`src/rtl/car_start_pkg.sv`:
```
// car_start_pkg: shared types and constants for the car start sequencer
//   state_t      FSM state encoding
//   IDX_*        sensor mux indices driven on sensor_sel
//   LIM_*        16-bit pass limits (minimums, except engine temp maximum)
//   W_*          bit positions inside warn
package car_start_pkg;
    typedef enum logic [2:0] {S_IDLE, S_LOCKOUT, S_SCAN, S_READY, S_FAULT} state_t;
    localparam logic [2:0] IDX_ENGINE_OIL   = 3'd0;
    localparam logic [2:0] IDX_BATTERY_VOLT = 3'd1;
    localparam logic [2:0] IDX_OIL_PRESSURE = 3'd2;
    localparam logic [2:0] IDX_FUEL_LEVEL   = 3'd3;
    localparam logic [2:0] IDX_WATER_LEVEL  = 3'd4;
    localparam logic [2:0] IDX_TYRE_PRESS   = 3'd5;
    localparam logic [2:0] IDX_ENGINE_TEMP  = 3'd6;
    localparam logic [2:0] IDX_BELT_AIRBAG  = 3'd7;
    localparam logic [15:0] LIM_ENGINE_OIL   = 16'd520;
    localparam logic [15:0] LIM_BATTERY_VOLT = 16'd50;
    localparam logic [15:0] LIM_OIL_PRESSURE = 16'd100;
    localparam logic [15:0] LIM_FUEL_LEVEL   = 16'd1;
    localparam logic [15:0] LIM_WATER_LEVEL  = 16'd400;
    localparam logic [15:0] LIM_TYRE_PRESS   = 16'd70;
    localparam logic [15:0] LIM_ENGINE_TEMP  = 16'd190;
    localparam int W_AIRBAG   = 7;
    localparam int W_SEATBELT = 8;
endpackage

```
`src/rtl/car_limit_check.sv`:
```
// car_limit_check: combinational pass/fail test of one sensor reading
//   index  in  3   sensor index (0..6 checked, 7 never fails)
//   data   in  16  sensor reading, unsigned
//   fail   out 1   reading outside its limit
module car_limit_check
    import car_start_pkg::*;
(
    input  logic [2:0]  index,
    input  logic [15:0] data,
    output logic        fail
);
    always_comb begin
        case (index)
            IDX_ENGINE_OIL:   fail = data < LIM_ENGINE_OIL;
            IDX_BATTERY_VOLT: fail = data < LIM_BATTERY_VOLT;
            IDX_OIL_PRESSURE: fail = data < LIM_OIL_PRESSURE;
            IDX_FUEL_LEVEL:   fail = data < LIM_FUEL_LEVEL;
            IDX_WATER_LEVEL:  fail = data < LIM_WATER_LEVEL;
            IDX_TYRE_PRESS:   fail = data < LIM_TYRE_PRESS;
            IDX_ENGINE_TEMP:  fail = data > LIM_ENGINE_TEMP;
            default:          fail = 1'b0;
        endcase
    end
endmodule

```
`src/rtl/car_start_sequencer.sv`:
```
// car_start_sequencer: PIN unlock with lockout, then continuous sensor scanning
//   clk, rst                 clock, async active-high reset
//   pin_valid, pin           PIN entry strobe and value
//   key_off                  switch-off request (level)
//   sensor_sel, sensor_data  external sensor mux select and reading
//   seatbelt, airbag         sampled at sensor_sel == 7
//   key, locked_out          unlocked / lockout status
//   readytogo, warn          result of last completed scan
//   scan_done                one-cycle pulse when the result updates
module car_start_sequencer
    import car_start_pkg::*;
#(
    parameter logic [15:0] PASSCODE    = 16'd9999,
    parameter int          MAX_TRIES   = 3,
    parameter int          LOCK_CYCLES = 1024
) (
    input  logic        clk,
    input  logic        rst,
    input  logic        pin_valid,
    input  logic [15:0] pin,
    input  logic        key_off,
    output logic [2:0]  sensor_sel,
    input  logic [15:0] sensor_data,
    input  logic        seatbelt,
    input  logic        airbag,
    output logic        key,
    output logic        locked_out,
    output logic        readytogo,
    output logic [8:0]  warn,
    output logic        scan_done
);
    localparam int TW = $clog2(MAX_TRIES + 1);
    localparam int CW = (LOCK_CYCLES > 1) ? $clog2(LOCK_CYCLES) : 1;

    state_t          r_state, w_state_nxt;
    logic [TW-1:0]   r_tries, w_tries_nxt;
    logic [CW-1:0]   r_cnt, w_cnt_nxt;
    logic [2:0]      r_sel, w_sel_nxt;
    logic [8:0]      r_shadow, w_shadow_nxt, r_warn, w_warn_nxt, w_final;
    logic            r_ready, w_ready_nxt, r_done, w_done_nxt;
    logic            w_fail;

    car_limit_check u_chk (.index(r_sel), .data(sensor_data), .fail(w_fail));

    // Final scan result folds in the belt/airbag samples taken at index 7
    always_comb begin
        w_final = r_shadow;
        w_final[W_AIRBAG] = r_shadow[W_AIRBAG] | ~airbag;
        w_final[W_SEATBELT] = r_shadow[W_SEATBELT] | ~seatbelt;
    end

    always_comb begin
        w_state_nxt = r_state;
        w_tries_nxt = r_tries;
        w_cnt_nxt = r_cnt;
        w_sel_nxt = r_sel;
        w_shadow_nxt = r_shadow;
        w_warn_nxt = r_warn;
        w_ready_nxt = r_ready;
        w_done_nxt = 1'b0;
        case (r_state)
            S_IDLE: begin
                if (pin_valid && pin == PASSCODE) begin
                    w_state_nxt = S_SCAN;
                    w_tries_nxt = '0;
                    w_sel_nxt = '0;
                end else if (pin_valid && int'(r_tries) + 1 >= MAX_TRIES) begin
                    w_state_nxt = S_LOCKOUT;
                    w_tries_nxt = TW'(MAX_TRIES);
                    w_cnt_nxt = CW'(LOCK_CYCLES - 1);
                end else if (pin_valid) begin
                    w_tries_nxt = r_tries + TW'(1);
                end
            end
            S_LOCKOUT: begin
                w_state_nxt = (r_cnt == '0) ? S_IDLE : S_LOCKOUT;
                w_tries_nxt = (r_cnt == '0) ? '0 : r_tries;
                w_cnt_nxt = (r_cnt == '0) ? '0 : r_cnt - CW'(1);
            end
            default: begin
                // SCAN, READY and FAULT all scan; they differ only in the last verdict
                if (key_off) begin
                    w_state_nxt = S_IDLE;
                    w_sel_nxt = '0;
                    w_shadow_nxt = '0;
                    w_warn_nxt = '0;
                    w_ready_nxt = 1'b0;
                end else if (r_sel == IDX_BELT_AIRBAG) begin
                    w_sel_nxt = '0;
                    w_shadow_nxt = '0;
                    w_warn_nxt = w_final;
                    w_ready_nxt = (w_final == '0);
                    w_done_nxt = 1'b1;
                    w_state_nxt = (w_final == '0) ? S_READY : S_FAULT;
                end else begin
                    w_sel_nxt = r_sel + 3'd1;
                    w_shadow_nxt[r_sel] = r_shadow[r_sel] | w_fail;
                end
            end
        endcase
    end

    always_ff @(posedge clk or posedge rst) begin
        if (rst) begin
            r_state <= S_IDLE;
            r_tries <= '0;
            r_cnt <= '0;
            r_sel <= '0;
            r_shadow <= '0;
            r_warn <= '0;
            r_ready <= 1'b0;
            r_done <= 1'b0;
        end else begin
            r_state <= w_state_nxt;
            r_tries <= w_tries_nxt;
            r_cnt <= w_cnt_nxt;
            r_sel <= w_sel_nxt;
            r_shadow <= w_shadow_nxt;
            r_warn <= w_warn_nxt;
            r_ready <= w_ready_nxt;
            r_done <= w_done_nxt;
        end
    end

    assign key = (r_state == S_SCAN) || (r_state == S_READY) || (r_state == S_FAULT);
    assign locked_out = (r_state == S_LOCKOUT);
    assign readytogo = r_ready;
    assign warn = r_warn;
    assign scan_done = r_done;
    assign sensor_sel = r_sel;
endmodule
```
`config.mk`:
```
export PLATFORM = ihp-sg13g2
export DESIGN_NAME = car_start_sequencer
export DESIGN_NICKNAME = d
export VERILOG_FILES = /design/src/rtl/car_start_pkg.sv /design/src/rtl/car_limit_check.sv /design/src/rtl/car_start_sequencer.sv
export SDC_FILE = /design/constraint.sdc
export NUM_CORES = 1
export LEC_CHECK = 0
export BUFFER_PORTS_ARGS = -buffer_cell sg13g2_buf_4
export CAP_MARGIN = 20
export CELL_PAD_IN_SITES_DETAIL_PLACEMENT = 0
export CELL_PAD_IN_SITES_GLOBAL_PLACEMENT = 1
export CORE_ASPECT_RATIO = 1.1
export CORE_MARGIN = 22
export CORE_UTILIZATION = 45
export CTS_CLUSTER_DIAMETER = 200
export DETAILED_ROUTE_END_ITERATION = 7
export GPL_ROUTABILITY_DRIVEN = 0
export GPL_TIMING_DRIVEN = 1
export PLACE_DENSITY = 0.89
export SLEW_MARGIN = 20
export SYNTH_ARGS = -nofsm -noshare
export SYNTH_HDL_FRONTEND = slang
export SYNTH_SLANG_ARGS = --single-unit
```
`constraint.sdc`:
```
create_clock -name clk -period 2.2 [get_ports clk]
set_input_delay 0.22 -clock clk [delete_from_list [all_inputs] [get_ports clk]]
set_output_delay 0.22 -clock clk [all_outputs]
set_load 0.005 [all_outputs]
```
; ---- Word level (Yosys, flattened, before mapping)
; Index checks and enable logic that the tools add are counted.
[classes]
addsub = 4
mux = 35
reduce_logical = 18
bitwise = 7
eq_ne = 18
n_lt_le_gt_ge = 10
[op_table]
columns = operator, n
row1 = 2-to-1 mux 9 bit, 4
row2 = "less-than comparator 16 x 7 -> 1 bit, second input constant", 2
row3 = 2-to-1 mux 10 bit, 3
row4 = 2-to-1 mux 3 bit, 8
row5 = one-hot mux 10 bit (2 select lines), 1
row6 = "equality test 16 x 14 -> 1 bit, second input constant", 1
row7 = "greater-than comparator 16 x 8 -> 1 bit, second input constant", 1
row8 = "less-than comparator 16 x 1 -> 1 bit, second input constant", 1
row9 = "less-than comparator 16 x 10 -> 1 bit, second input constant", 1
row10 = "less-than comparator 16 x 6 -> 1 bit, second input constant", 1
row11 = "less-than comparator 16 x 9 -> 1 bit, second input constant", 1
row12 = "equality test 3 bit, second input constant", 5
row13 = "equality test 3 x 2 -> 1 bit, second input constant", 4
row14 = one-hot mux 3 bit (2 select lines), 2
row15 = logical NOT 10 bit, 1
row16 = "subtractor 10 x 1 -> 10 bit, second input constant", 1
row17 = bitwise mux 9 bit, 1
row18 = logical NOT 9 bit, 1
row19 = 2-to-1 mux 1 bit, 8
row20 = 2-to-1 mux 2 bit, 4
row21 = one-hot mux 1 bit (7 select lines), 1
row22 = "equality test 3 x 1 -> 1 bit, second input constant", 2
row23 = logical NOT 3 bit, 2
row24 = "!= test 2 bit, second input constant", 3
row25 = 21 further kinds, 33
[word_totals]
ff_bits = 38
input_bits = 38

; ---- Depth between registers and ports, before layout
; Gate-level depths: netlist of the first run.
[logic_depth]
ltp_word = 7
mapped_depth = 8
depth_no_buf = 6

; ---- By module
; Synthesis of the first run repeated with hierarchy kept, for this count alone.
[hier_totals]
cells_unflattened = 271
hier_area_um2 = 3969.4
[by_module_without_submodules]
columns = module, cells_each, area_each_um2, instances
row1 = car_start_sequencer, 229, 3563.0, 1
row2 = car_limit_check, 42, 406.4, 1

; ---- Worst setup path after synthesis of the first run
; Ideal clock, no wire load.
[synth_path]
kind = register -> register
from = register r_cnt[0]
to = register r_tries[0]
setup_slack_ns = 0.992
stages_incl_launch_ff = 7
t_arrival_ns = 1.086
synth_period_minus_slack_ns = 1.208
cell_sequence = dfrbpq_1 -> or2_1 -> buf_2 -> or4_1 -> or4_2 -> a21oi_2 -> mux2_1
[synth_via]
elab_chain_cells = 3
[synth_lines]
columns = element, line
row1 = from (decl), car_start_sequencer.sv:37  ; logic [CW-1:0] r_cnt, w_cnt_nxt;
row2 = from (signal assigned), car_start_sequencer.sv:116  ; r_cnt <= w_cnt_nxt;
row3 = logical NOT 10 bit, car_start_sequencer.sv:77  ; w_tries_nxt = (r_cnt == '0) ? '0 : r_tries;
row4 = != test 2 x 1 -> 1 bit (no line), -
row5 = AND reduction 3 bit (no line), -
row6 = to (signal assigned), car_start_sequencer.sv:115  ; r_tries <= w_tries_nxt;
row7 = to (decl), car_start_sequencer.sv:36  ; logic [TW-1:0] r_tries, w_tries_nxt;
; Every way passes these cells.
; A chain may end at the register's enable or synchronous reset.

; ---- Worst setup path after layout of the first run
[layout_path]
from = register r_sel[1] (netlist: sensor_sel[1])
to = register r_shadow[0]
[layout_via]
elab_chain_cells = 7
word_cells_on_any_way = 20
classes_between = 2 x order compare / 7 x eq/ne / 8 x mux / 1 x bitwise / 2 x reduce/logical
[layout_lines]
columns = element, line
row1 = from (decl), car_start_sequencer.sv:38  ; logic [2:0] r_sel, w_sel_nxt;
row2 = from (signal assigned), car_start_sequencer.sv:117  ; r_sel <= w_sel_nxt;
row3 = less-than comparator 3 x 5 -> 1 bit (not written as such) or >= comparator 3 x 1 -> 1 bit (tied branches), car_start_sequencer.sv:97  ; w_shadow_nxt[r_sel] = r_shadow[r_sel] | w_fail;
row4 = logical AND 1 bit (not written as such), car_start_sequencer.sv:97
row5 = 2-to-1 mux 1 bit (not written as such), car_start_sequencer.sv:97
row6 = demux 1 bit (select 3 bit), car_start_sequencer.sv:97
row7 = bitwise mux 9 bit, car_start_sequencer.sv:97
row8 = 2-to-1 mux 9 bit *, car_start_sequencer.sv:88  ; end else if (r_sel == IDX_BELT_AIRBAG) begin
row9 = 2-to-1 mux 9 bit *, car_start_sequencer.sv:82  ; if (key_off) begin
row10 = to (signal assigned), car_start_sequencer.sv:118  ; r_shadow <= w_shadow_nxt;
row11 = to (decl), car_start_sequencer.sv:39  ; logic [8:0] r_shadow, w_shadow_nxt, r_warn, w_warn_nxt, w_final;
; Every way passes the cells marked *; elsewhere a longest branch is shown, timed or not. The select of a mux whose other input is x is not followed.

==> results by group, run 1 <==
Status
  • Status: complete, no violations

Synthesis
  • Sequential area share after synthesis: 0.466
  • Post-Synthesis Cells: 257
  • Synth warn: 1
  • Syn nets: just under 300
  • Syn avg cell area: roughly 15 um2
  • Yosys cell types: 32
  • #FFs+latches synth: 36
  • Synthesized area: between 3000 and 4000 um2

STA
  • FMAX: 662 MHz
  • Max-slew violations: 0
  • Setup TNS: 0 ns
  • RSZ-0062 raised after global routing: false
  • Clk_skew: 0.00658 ns
  • Final hold vios: 0
  • Final setup fails: 0
  • Slack of the critical path: around 0.69 ns
  • Max-fanout violation count: 0
  • Worst hold slack: 0.168 ns
  • Post-layout min period: about 1.5 ns
  • Slew @ Worst Pin: between 0.4 and 0.5 ns
  • Fin crit share: 0.686
  • Slew HR: 0.804

Flow run
  • MaxCap Viol Count: 0

Route
  • DRC Markers: 0
  • Routed wire length per instance: between 20 and 25 um
  • Vias: about 2000
  • Wire length on Metal4: 141 um
  • Post-DR vias/cell: around 6.1
  • Initial DRC count: ~130
  • Detail Route Antenna Nets: 0
  • DRT Pass-1 Iters: 4
  • DRT Metal2 WL: approximately 3.8 mm
  • Routed wl Metal3: approximately 3.8 mm
  • Wirelength, routed: about 7.7 mm

Global routing
  • First-pass GRT wire length: 12.3 mm
  • Total track usage: 0.0598
  • Initial antenna violation count: 0
  • Largest net degree at the start of global routing: 9
  • Total gr overflow: 0
  • Vias in the first global route: between 2000 and 2500

Final layout
  • Fin nets: 365
  • Post-Layout Cell Count: 329
  • Fraction of layout cells with a size suffix above 1: 0.207
  • Fill cells: between 400 and 500
  • Post-route cell area: 4730 um2
  • Most common cell after layout, fill and taps aside: buf_4
  • Final core occ: 0.573
  • Area growth syn-to-layout: 24.9%
  • N_diodes: 0
  • Commonest non-fill, non-tap cells in the layout: 62 x buf_4, 47 x o21ai_1, 36 x dfrbpq_1

Clocking
  • Clk sink count: 36
  • CTS Buf Count: 9
  • Post-CTS resize count: 0
  • Clk slew on worst S/H paths: around 0.04 ns
  • TritonCTS clock tree: built
  • Worst skew pair latency: 0.22 ns
  • Max H-tree Level: 3
  • Cts hold-fix bufs: 0
  • Root Driver: buf_4
  • Clock Path Buffers: 2
  • Post-CTS setup buffers: 0

Min path
  • Min-delay src: seatbelt
  • Hold EP: warn[8]$_DFFE_PP0P_
  • Hold Path Stages: 2
  • Min-delay worst type: in2reg

Power and ir drop
  • Leakage: around 250 nW
  • VDD IR-drop max: between 2 and 3 mV
  • Total Power: approximately 1.6 mW
  • Pwr Density: roughly 340 nW/um2

Place
  • HPWL after DPL: ~6.2 mm
  • PortBufs: 53
  • DP Area: around 4600 um2
  • Setup slack at placement: just over 0.6 ns
  • Placed insts: between 300 and 400

Floorplanning
  • Starting density of the core: 0.458
  • Die X: approximately 130 um
  • Die ar.: between 15000 and 20000 um2
  • Ports: 54
  • Die height: 140 um
  • Placeable Area: 8260 um2
  • N_taps: 0
  • Cell Rows: 25

Worst setup path
  • Arr. time, crit path: between 1.5 and 2 ns
  • Reg2reg start: sensor_sel[1]$_DFFE_PP0P_
  • Setup crit end kind: register
  • Setup CP Type: reg2reg
  • Reg2reg setup slack: 0.69 ns
  • CP Max Fanout: 7
  • Slowest CP cell: a221oi_1
  • Crit path largest cell delay: between 0.4 and 0.5 ns
  • Crit start category: register
  • Crit-path cells: buf_1 -> nor2b_1 -> nor2b_1 -> a21oi_1 -> o21ai_1 -> a221oi_1 -> a21oi_1
  • R2R depth: 7
  • Reg2reg end: r_shadow[0]$_DFFE_PP0P_
  • WP data required: around 2.3 ns
-- registers in the layout (all words and copies together) (netlist names) --
name and cells:
warn 9, r_state 3, r_cnt 10, r_shadow 7
sensor_sel 3, scan_done 1, readytogo 1, r_tries 2
-- area by class of cell --
type | count | area (um2) | share of cell area
multi-input combinational | 184 | 1780 | 0.377
sequential | 36 | 1760 | 0.373
timing repair buffer | 68 | 878 | 0.186
inverter | 28 | 152 | 0.0322
clock buffer | 9 | 131 | 0.0276
clock inverter | 4 | 21.8 | 0.00460
-- per-layer routing --
metal   global-route usage  up-vias  part of all wire
Metal3               0.103       35              0.49
Metal2               0.141      899              0.49
Metal1                   -     1082                 -
Metal5                   0        -                 0
Metal4                   0        0             0.018
-- critical path: cells and delay by family (launching register included) --
kind / cells / cell delay, ns
AO/OA/AOI/OAI: 4 / 0.72
flip-flops: 1 / 0.25
AND/OR/NAND/NOR: 2 / 0.24
buffers and inverters: 1 / 0.16
-- cells in the mapped netlist --
cell      instances  area share
nand2_1          27       0.052
or2_1             5       0.012
a21oi_1          10       0.024
nor4_2            1      0.0058
nand2b_1          3      0.0072
nor2_1           17       0.033
or3_1             2      0.0067
nand3_1           4      0.0096
a21o_1            1      0.0034
mux2_1            2      0.0096
nor3_1           13       0.031
dfrbpq_1         36        0.47
and2_1            5       0.012
nor2b_1           4      0.0096
nand2b_2          1      0.0038
and4_1            1      0.0038
buf_8             1      0.0062
or4_2             1      0.0043
buf_1             5      0.0096
a21oi_2           2      0.0077
and3_1            2      0.0067
a22oi_1          17       0.049
or4_1             2      0.0077
a221oi_1          2      0.0077
inv_1            28       0.040
mux4_1            1       0.010
nor3_2            1      0.0043
nand4_1           5       0.014
o21ai_1          47        0.11
nand3b_1          1      0.0034
buf_2             3      0.0072
nor4_1            7       0.020
-- where the power goes --
| part | internal [mW] | total, mW | switching [mW] |
|---|---|---|---|
| registers | 1.02 | 1.07 | 0.0525 |
| clock network | 0.155 | 0.300 | 0.145 |
| logic | 0.111 | 0.221 | 0.111 |
-- cells by family (layout without fill, tap and decap cells) --
group                  after synthesis  count (layout)  synth area share
and+or+nand+nor                    102             102             0.247
AOI/OAI and AO/OA                   79              79             0.204
buffers and inverters               37             109            0.0633
DFF                                 36              36             0.466
muxes                                3               3            0.0197
-- worst max path at each step --
stage | start | to | slack, ns | cells after the start
floorplan | r_cnt[0]$_DFFE_PP0P_ | r_tries[0]$_DFFE_PP0P_ | 0.99 | 6
global placement | pin[2] | r_cnt[5]$_DFFE_PP0P_ | 0.64 | 8
detailed placement | pin[2] | r_cnt[7]$_DFFE_PP0P_ | 0.62 | 8
CTS | sensor_sel[1]$_DFFE_PP0P_ | r_shadow[0]$_DFFE_PP0P_ | 0.68 | 7
global route | sensor_sel[1]$_DFFE_PP0P_ | r_shadow[0]$_DFFE_PP0P_ | 0.54 | 7
finish | sensor_sel[1]$_DFFE_PP0P_ | r_shadow[0]$_DFFE_PP0P_ | 0.69 | 7
Note: power is estimated with default switching activity, not from simulation.
==> run 2, diff against run 1 <==
- CORE_UTILIZATION: 45 -> 42
- PLACE_DENSITY: 0.89 -> 0.84
- clock period: 2.2 -> 1.5 ns (I/O delays scaled with it)
==> run 2 against run 1 <==
Effect of this change:
- sequential power up 47%
- combinational power up 50%
- cell count up 1.8%
- core utilization down 3.2 points
- wire length up 0.45%
- worst setup slack worse by 0.53 ns
- clock skew down 0.0014 ns
- cell area up 1.3%
- non-clock buffer count up 6
- sequential share of layout area down 0.49 points
- fmax up 13%
- critical endpoint is now r_tries[0]$_DFFE_PP0P_
- largest cell class unchanged
==> results by group, run 2 (synthesis results as in run 1) <==
Power and ir drop
  • Pwr Density: 487 nW/um2
  • Leakage: around 280 nW
  • VDD IR-drop max: between 2 and 3 mV
  • Total Power: approximately 2.3 mW

Floorplanning
  • Placeable Area: 8870 um2
  • Die X: 135 um
  • N_taps: 0
  • Ports: between 50 and 60
  • Starting density of the core: 0.427
  • Die ar.: 19300 um2
  • Cell Rows: 26
  • Die height: 144 um

Route
  • Wirelength, routed: ~7.8 mm
  • Initial DRC count: between 150 and 200
  • DRC Markers: 0
  • Routed wire length per instance: ~23 um
  • Post-DR vias/cell: around 6
  • DRT Pass-1 Iters: 4
  • Detail Route Antenna Nets: 0
  • Vias: 2010

Clocking
  • TritonCTS clock tree: built
  • CTS Buf Count: 9
  • Root Driver: buf_4
  • Cts hold-fix bufs: 0
  • Worst skew pair latency: ~0.22 ns
  • Clk slew on worst S/H paths: around 0.04 ns
  • Clk sink count: 36
  • Clock Path Buffers: 2
  • Max H-tree Level: 3

Final layout
  • N_diodes: 0
  • Max FFs per register: 10
  • Fraction of layout cells with a size suffix above 1: 0.212
  • Fin nets: about 370
  • Area growth syn-to-layout: 26.6%
  • Most common cell after layout, fill and taps aside: buf_4
  • Biggest register: r_cnt
  • Commonest non-fill, non-tap cells in the layout: 62 x buf_4, 47 x o21ai_1, 36 x dfrbpq_1
  • Post-route cell area: 4790 um2

STA
  • RSZ-0062 raised after global routing: false
  • Clk_skew: a little over 0.005 ns
  • Final hold vios: 0
  • Max-slew violations: 0
  • Max-fanout violation count: 0
  • Setup TNS: 0 ns
  • FMAX: about 750 MHz
  • Slew @ Worst Pin: between 0.2 and 0.25 ns
  • Post-layout min period: about 1.3 ns
  • Final setup fails: 0
  • Slew HR: 0.905
  • Slack of the critical path: 0.160 ns
  • Fin crit share: 0.893

Worst setup path
  • R2R depth: 5
  • Arr. time, crit path: approximately 1.4 ns
  • CP Max Fanout: 5
  • Setup crit end kind: register
  • Crit start category: register
  • Reg2reg start: r_cnt[2]$_DFFE_PP0P_
  • Setup CP Type: reg2reg
  • Critical Path Start: r_cnt[2]$_DFFE_PP0P_
  • WP data required: 1.60 ns

Place
  • Setup slack at placement: about 0.15 ns
  • HPWL after DPL: 6.29 mm
  • DP Area: between 4000 and 5000 um2
  • PortBufs: 53

Min path
  • Min-delay src: airbag
  • Hold Path Stages: 2
  • Min-delay worst type: in2reg

Global routing
  • First-pass GRT wire length: 12.6 mm
  • Vias in the first global route: roughly 2100
  • Initial antenna violation count: 0
  • Total track usage: 0.0591
  • Total gr overflow: 0
  • Largest net degree at the start of global routing: 9

Status
  • Status: complete, no violations

Flow run
  • MaxCap Viol Count: 0
run 2: cell types whose count changed in the layout (fill, tap and decap cells not counted):
cell | previous run | this run
buf_8 | 0 | 1
buf_2 | 0 | 2
buf_1 | 15 | 18
run 2: final cells by class:
class / instances / area [um2]
Multi-Input combinational cell: 184 / 1780
Clock inverter: 4 / 21.8
Inverter: 28 / 152
Timing Repair Buffer: 74 / 942
Clock buffer: 9 / 131
Sequential cell: 36 / 1760
Fill cell: 505 / 4080
run 2: what timing repair did:
| action | in CTS | in global routing |
|---|---|---|
| setup endpoints to repair | 0 | 7 |
| setup buffers | 0 | 1 |
| resized for setup | 0 | 0 |
run 2: final timing paths:
kind                            slack (ns)                     end
max in group asynchronous             0.82     warn[3]$_DFFE_PP0P_
worst max-delay path                  0.16  r_tries[0]$_DFFE_PP0P_
worst min register to register        0.29   readytogo$_DFFE_PP0P_
min in group asynchronous             0.26    r_cnt[0]$_DFFE_PP0P_
worst max register to register        0.16  r_tries[0]$_DFFE_PP0P_
worst min-delay path                  0.09     warn[7]$_DFFE_PP0P_
run 2: through the flow:
step                      hold WS [ns]   util  instances
after CTS                       0.0756  0.539        334
after global routing            0.0704  0.540        335
final                           0.0865  0.540        335
after global placement           0.277  0.522        321
after detailed placement         0.280  0.522        321
after floorplan                  0.231      -        257
run 2: report_power, final:
group / switching, mW / total (mW) / internal, mW
Sequential: 0.0747 / 1.57 / 1.49
Combinational: 0.163 / 0.332 / 0.168
Clock: 0.209 / 0.437 / 0.227
Total: 0.447 / 2.34 / 1.89
run 2: metal layers:
| layer | track usage | vias to the layer above | wire length (um) |
|---|---|---|---|
| Metal5 | 0 | - | 13 |
| Metal1 | - | 1095 | - |
| Metal3 | 0.0988 | 42 | 3700 |
| Metal2 | 0.143 | 871 | 3850 |
| Metal4 | 0 | 2 | 190 |
run 2: worst max-delay path, cell delays in order (launching register included):
cell and delay [ns]:
dfrbpq_1 0.20, or4_1 0.22, or4_1 0.23, or4_2 0.27
a21oi_2 0.11, mux2_1 0.19
==> run 3, diff against run 2 <==
- BUFFER_PORTS_ARGS: -buffer_cell sg13g2_buf_4 -> -buffer_cell sg13g2_buf_1
==> run 3 against run 2 <==
Effect of this change:
- fmax rose by 2.2%
- wire length shrank 2.1%
- register-to-register slack improved by 0.03 ns
- first-iteration DRC count decreased by 19%
- critical path depth rose by 1
- sequential share of layout area up 3.5 points
- largest cell class unchanged
- largest power group unchanged
==> results by group, run 3 (synthesis results as in run 1) <==
Worst setup path
  • Crit start category: register
  • Setup crit end kind: register
  • WP data required: around 1.6 ns
  • CP Max Fanout: 7
  • Arr. time, crit path: roughly 1.4 ns
  • Setup CP Type: reg2reg

Floorplanning
  • Placeable Area: approximately 8900 um2
  • Die X: ~130 um
  • Cell Rows: 26
  • N_taps: 0
  • Starting density of the core: 0.427
  • Ports: between 50 and 60
  • Die ar.: slightly below 20000 um2
  • Die height: 144 um

Place
  • Setup slack at placement: ~0.15 ns
  • HPWL after DPL: between 6 and 7 mm
  • PortBufs: 53

Route
  • Wire length on Metal4: around 150 um
  • Post-DR vias/cell: roughly 6.1
  • Initial DRC count: between 100 and 150
  • Routed wire length per instance: between 20 and 25 um
  • DRT Pass-1 Iters: 4
  • DRT Metal2 WL: between 3 and 4 mm
  • DRC Markers: 0
  • Detail Route Antenna Nets: 0
  • Wirelength, routed: 7.60 mm
  • Routed wl Metal3: 3.67 mm
  • Vias: 2045

Clocking
  • Worst skew pair latency: between 0.2 and 0.25 ns
  • Clk sink count: 36
  • Post-CTS resize count: 0
  • TritonCTS clock tree: built
  • Max H-tree Level: 3
  • Clk slew on worst S/H paths: 0.04 ns
  • CTS Buf Count: 9
  • Post-CTS setup buffers: 0
  • Cts hold-fix bufs: 0
  • Root Driver: buf_4
  • Clock Path Buffers: 2

STA
  • Slew @ Worst Pin: between 0.4 and 0.5 ns
  • FMAX: roughly 760 MHz
  • Clk_skew: 0.00615 ns
  • Max-fanout violation count: 0
  • RSZ-0062 raised after global routing: false
  • Post-layout min period: around 1.3 ns
  • Fin crit share: 0.874
  • Final setup fails: 0
  • Setup TNS: 0 ns
  • Final hold vios: 0
  • Slew HR: 0.819
  • Max-slew violations: 0
  • Worst hold slack: between 0.08 and 0.09 ns
  • Slack of the critical path: 0.188 ns

Power and ir drop
  • Sequential share of power: 0.679
  • Leakage: 289 nW
  • Pwr Density: approximately 530 nW/um2
  • Switching Fraction: 0.199
  • NetSw: around 0.46 mW
  • VDD IR-drop max: between 3 and 4 mV
  • Comb power frac: 0.126
  • P_int: approximately 1.8 mW
  • Clk pwr share: 0.195

Global routing
  • Vias in the first global route: slightly above 2000
  • Initial antenna violation count: 0
  • Total track usage: 0.0574
  • Total gr overflow: 0
  • Largest net degree at the start of global routing: 9
  • First-pass GRT wire length: roughly 12 mm

Final layout
  • Commonest non-fill, non-tap cells in the layout: 73 x buf_1, 47 x o21ai_1, 36 x dfrbpq_1
  • Fraction of layout cells with a size suffix above 1: 0.0449
  • Most common cell after layout, fill and taps aside: buf_1
  • Fin nets: 370
  • N_diodes: 0
  • Biggest register: r_cnt
  • Area growth syn-to-layout: 15.7%
  • Max FFs per register: 10

Flow run
  • MaxCap Viol Count: 0

Status
  • Status: complete, no violations

Min path
  • Min-delay worst type: in2reg
[run 3: cell count changes in the layout (fill, tap and decap cells not counted)]
cell and change:
buf_1 +55, buf_4 -53, buf_2 -2, buf_8 -1
[run 3: final timing paths]
path,start,end,slack (ns),cells past startpoint
setup / recovery,sensor_sel[1]$_DFFE_PP0P_,r_shadow[3]$_DFFE_PP0P_,0.19,6
hold / removal,airbag,warn[7]$_DFFE_PP0P_,0.09,2
setup reg to reg,sensor_sel[1]$_DFFE_PP0P_,r_shadow[3]$_DFFE_PP0P_,0.19,6
hold reg to reg,readytogo$_DFFE_PP0P_,readytogo$_DFFE_PP0P_,0.28,2
max in group asynchronous,rst,r_cnt[8]$_DFFE_PP0P_,0.94,3
min in group asynchronous,rst,warn[0]$_DFFE_PP0P_,0.27,2
[run 3: routing by layer]
layer   vias up  track usage  part of all wire
Metal5        -            0                 0
Metal4        0            0             0.020
Metal3       35       0.0947              0.48
Metal1     1089            -                 -
Metal2      921        0.141              0.50
[run 3: through the flow]
step	instance area (um2)	util	total power, mW	std cells
global route	4380	0.494	2.40	334
finish	4380	0.494	2.31	334
global placement	4230	0.477	1.86	321
detailed placement	4230	0.477	1.87	321
floorplan	3780	-	1.78	257
CTS	4380	0.494	2.32	334
[run 3: critical path: stages, from the launching register on]
cell and delay, ns:
dfrbpq_1 0.21, buf_1 0.15, o21ai_1 0.09, a22oi_1 0.09
nand2_1 0.07, a221oi_1 0.41, o21ai_1 0.14
[run 3: cell type report]
class	count	area, um2
fillers	569	4490
multi-input cells	184	1780
flip-flops and latches	36	1760
repair buffers	73	530
inverters	28	152
clock buffers	9	131
clock inverters	4	21.8
[run 3: power groups by stage]
stage,sequential [mW],combinational (mW),clock (mW)
global placement,1.58,0.286,0
finish,1.57,0.291,0.449
CTS,1.57,0.290,0.460
global route,1.58,0.330,0.495
floorplan,1.56,0.221,0
detailed placement,1.58,0.288,0
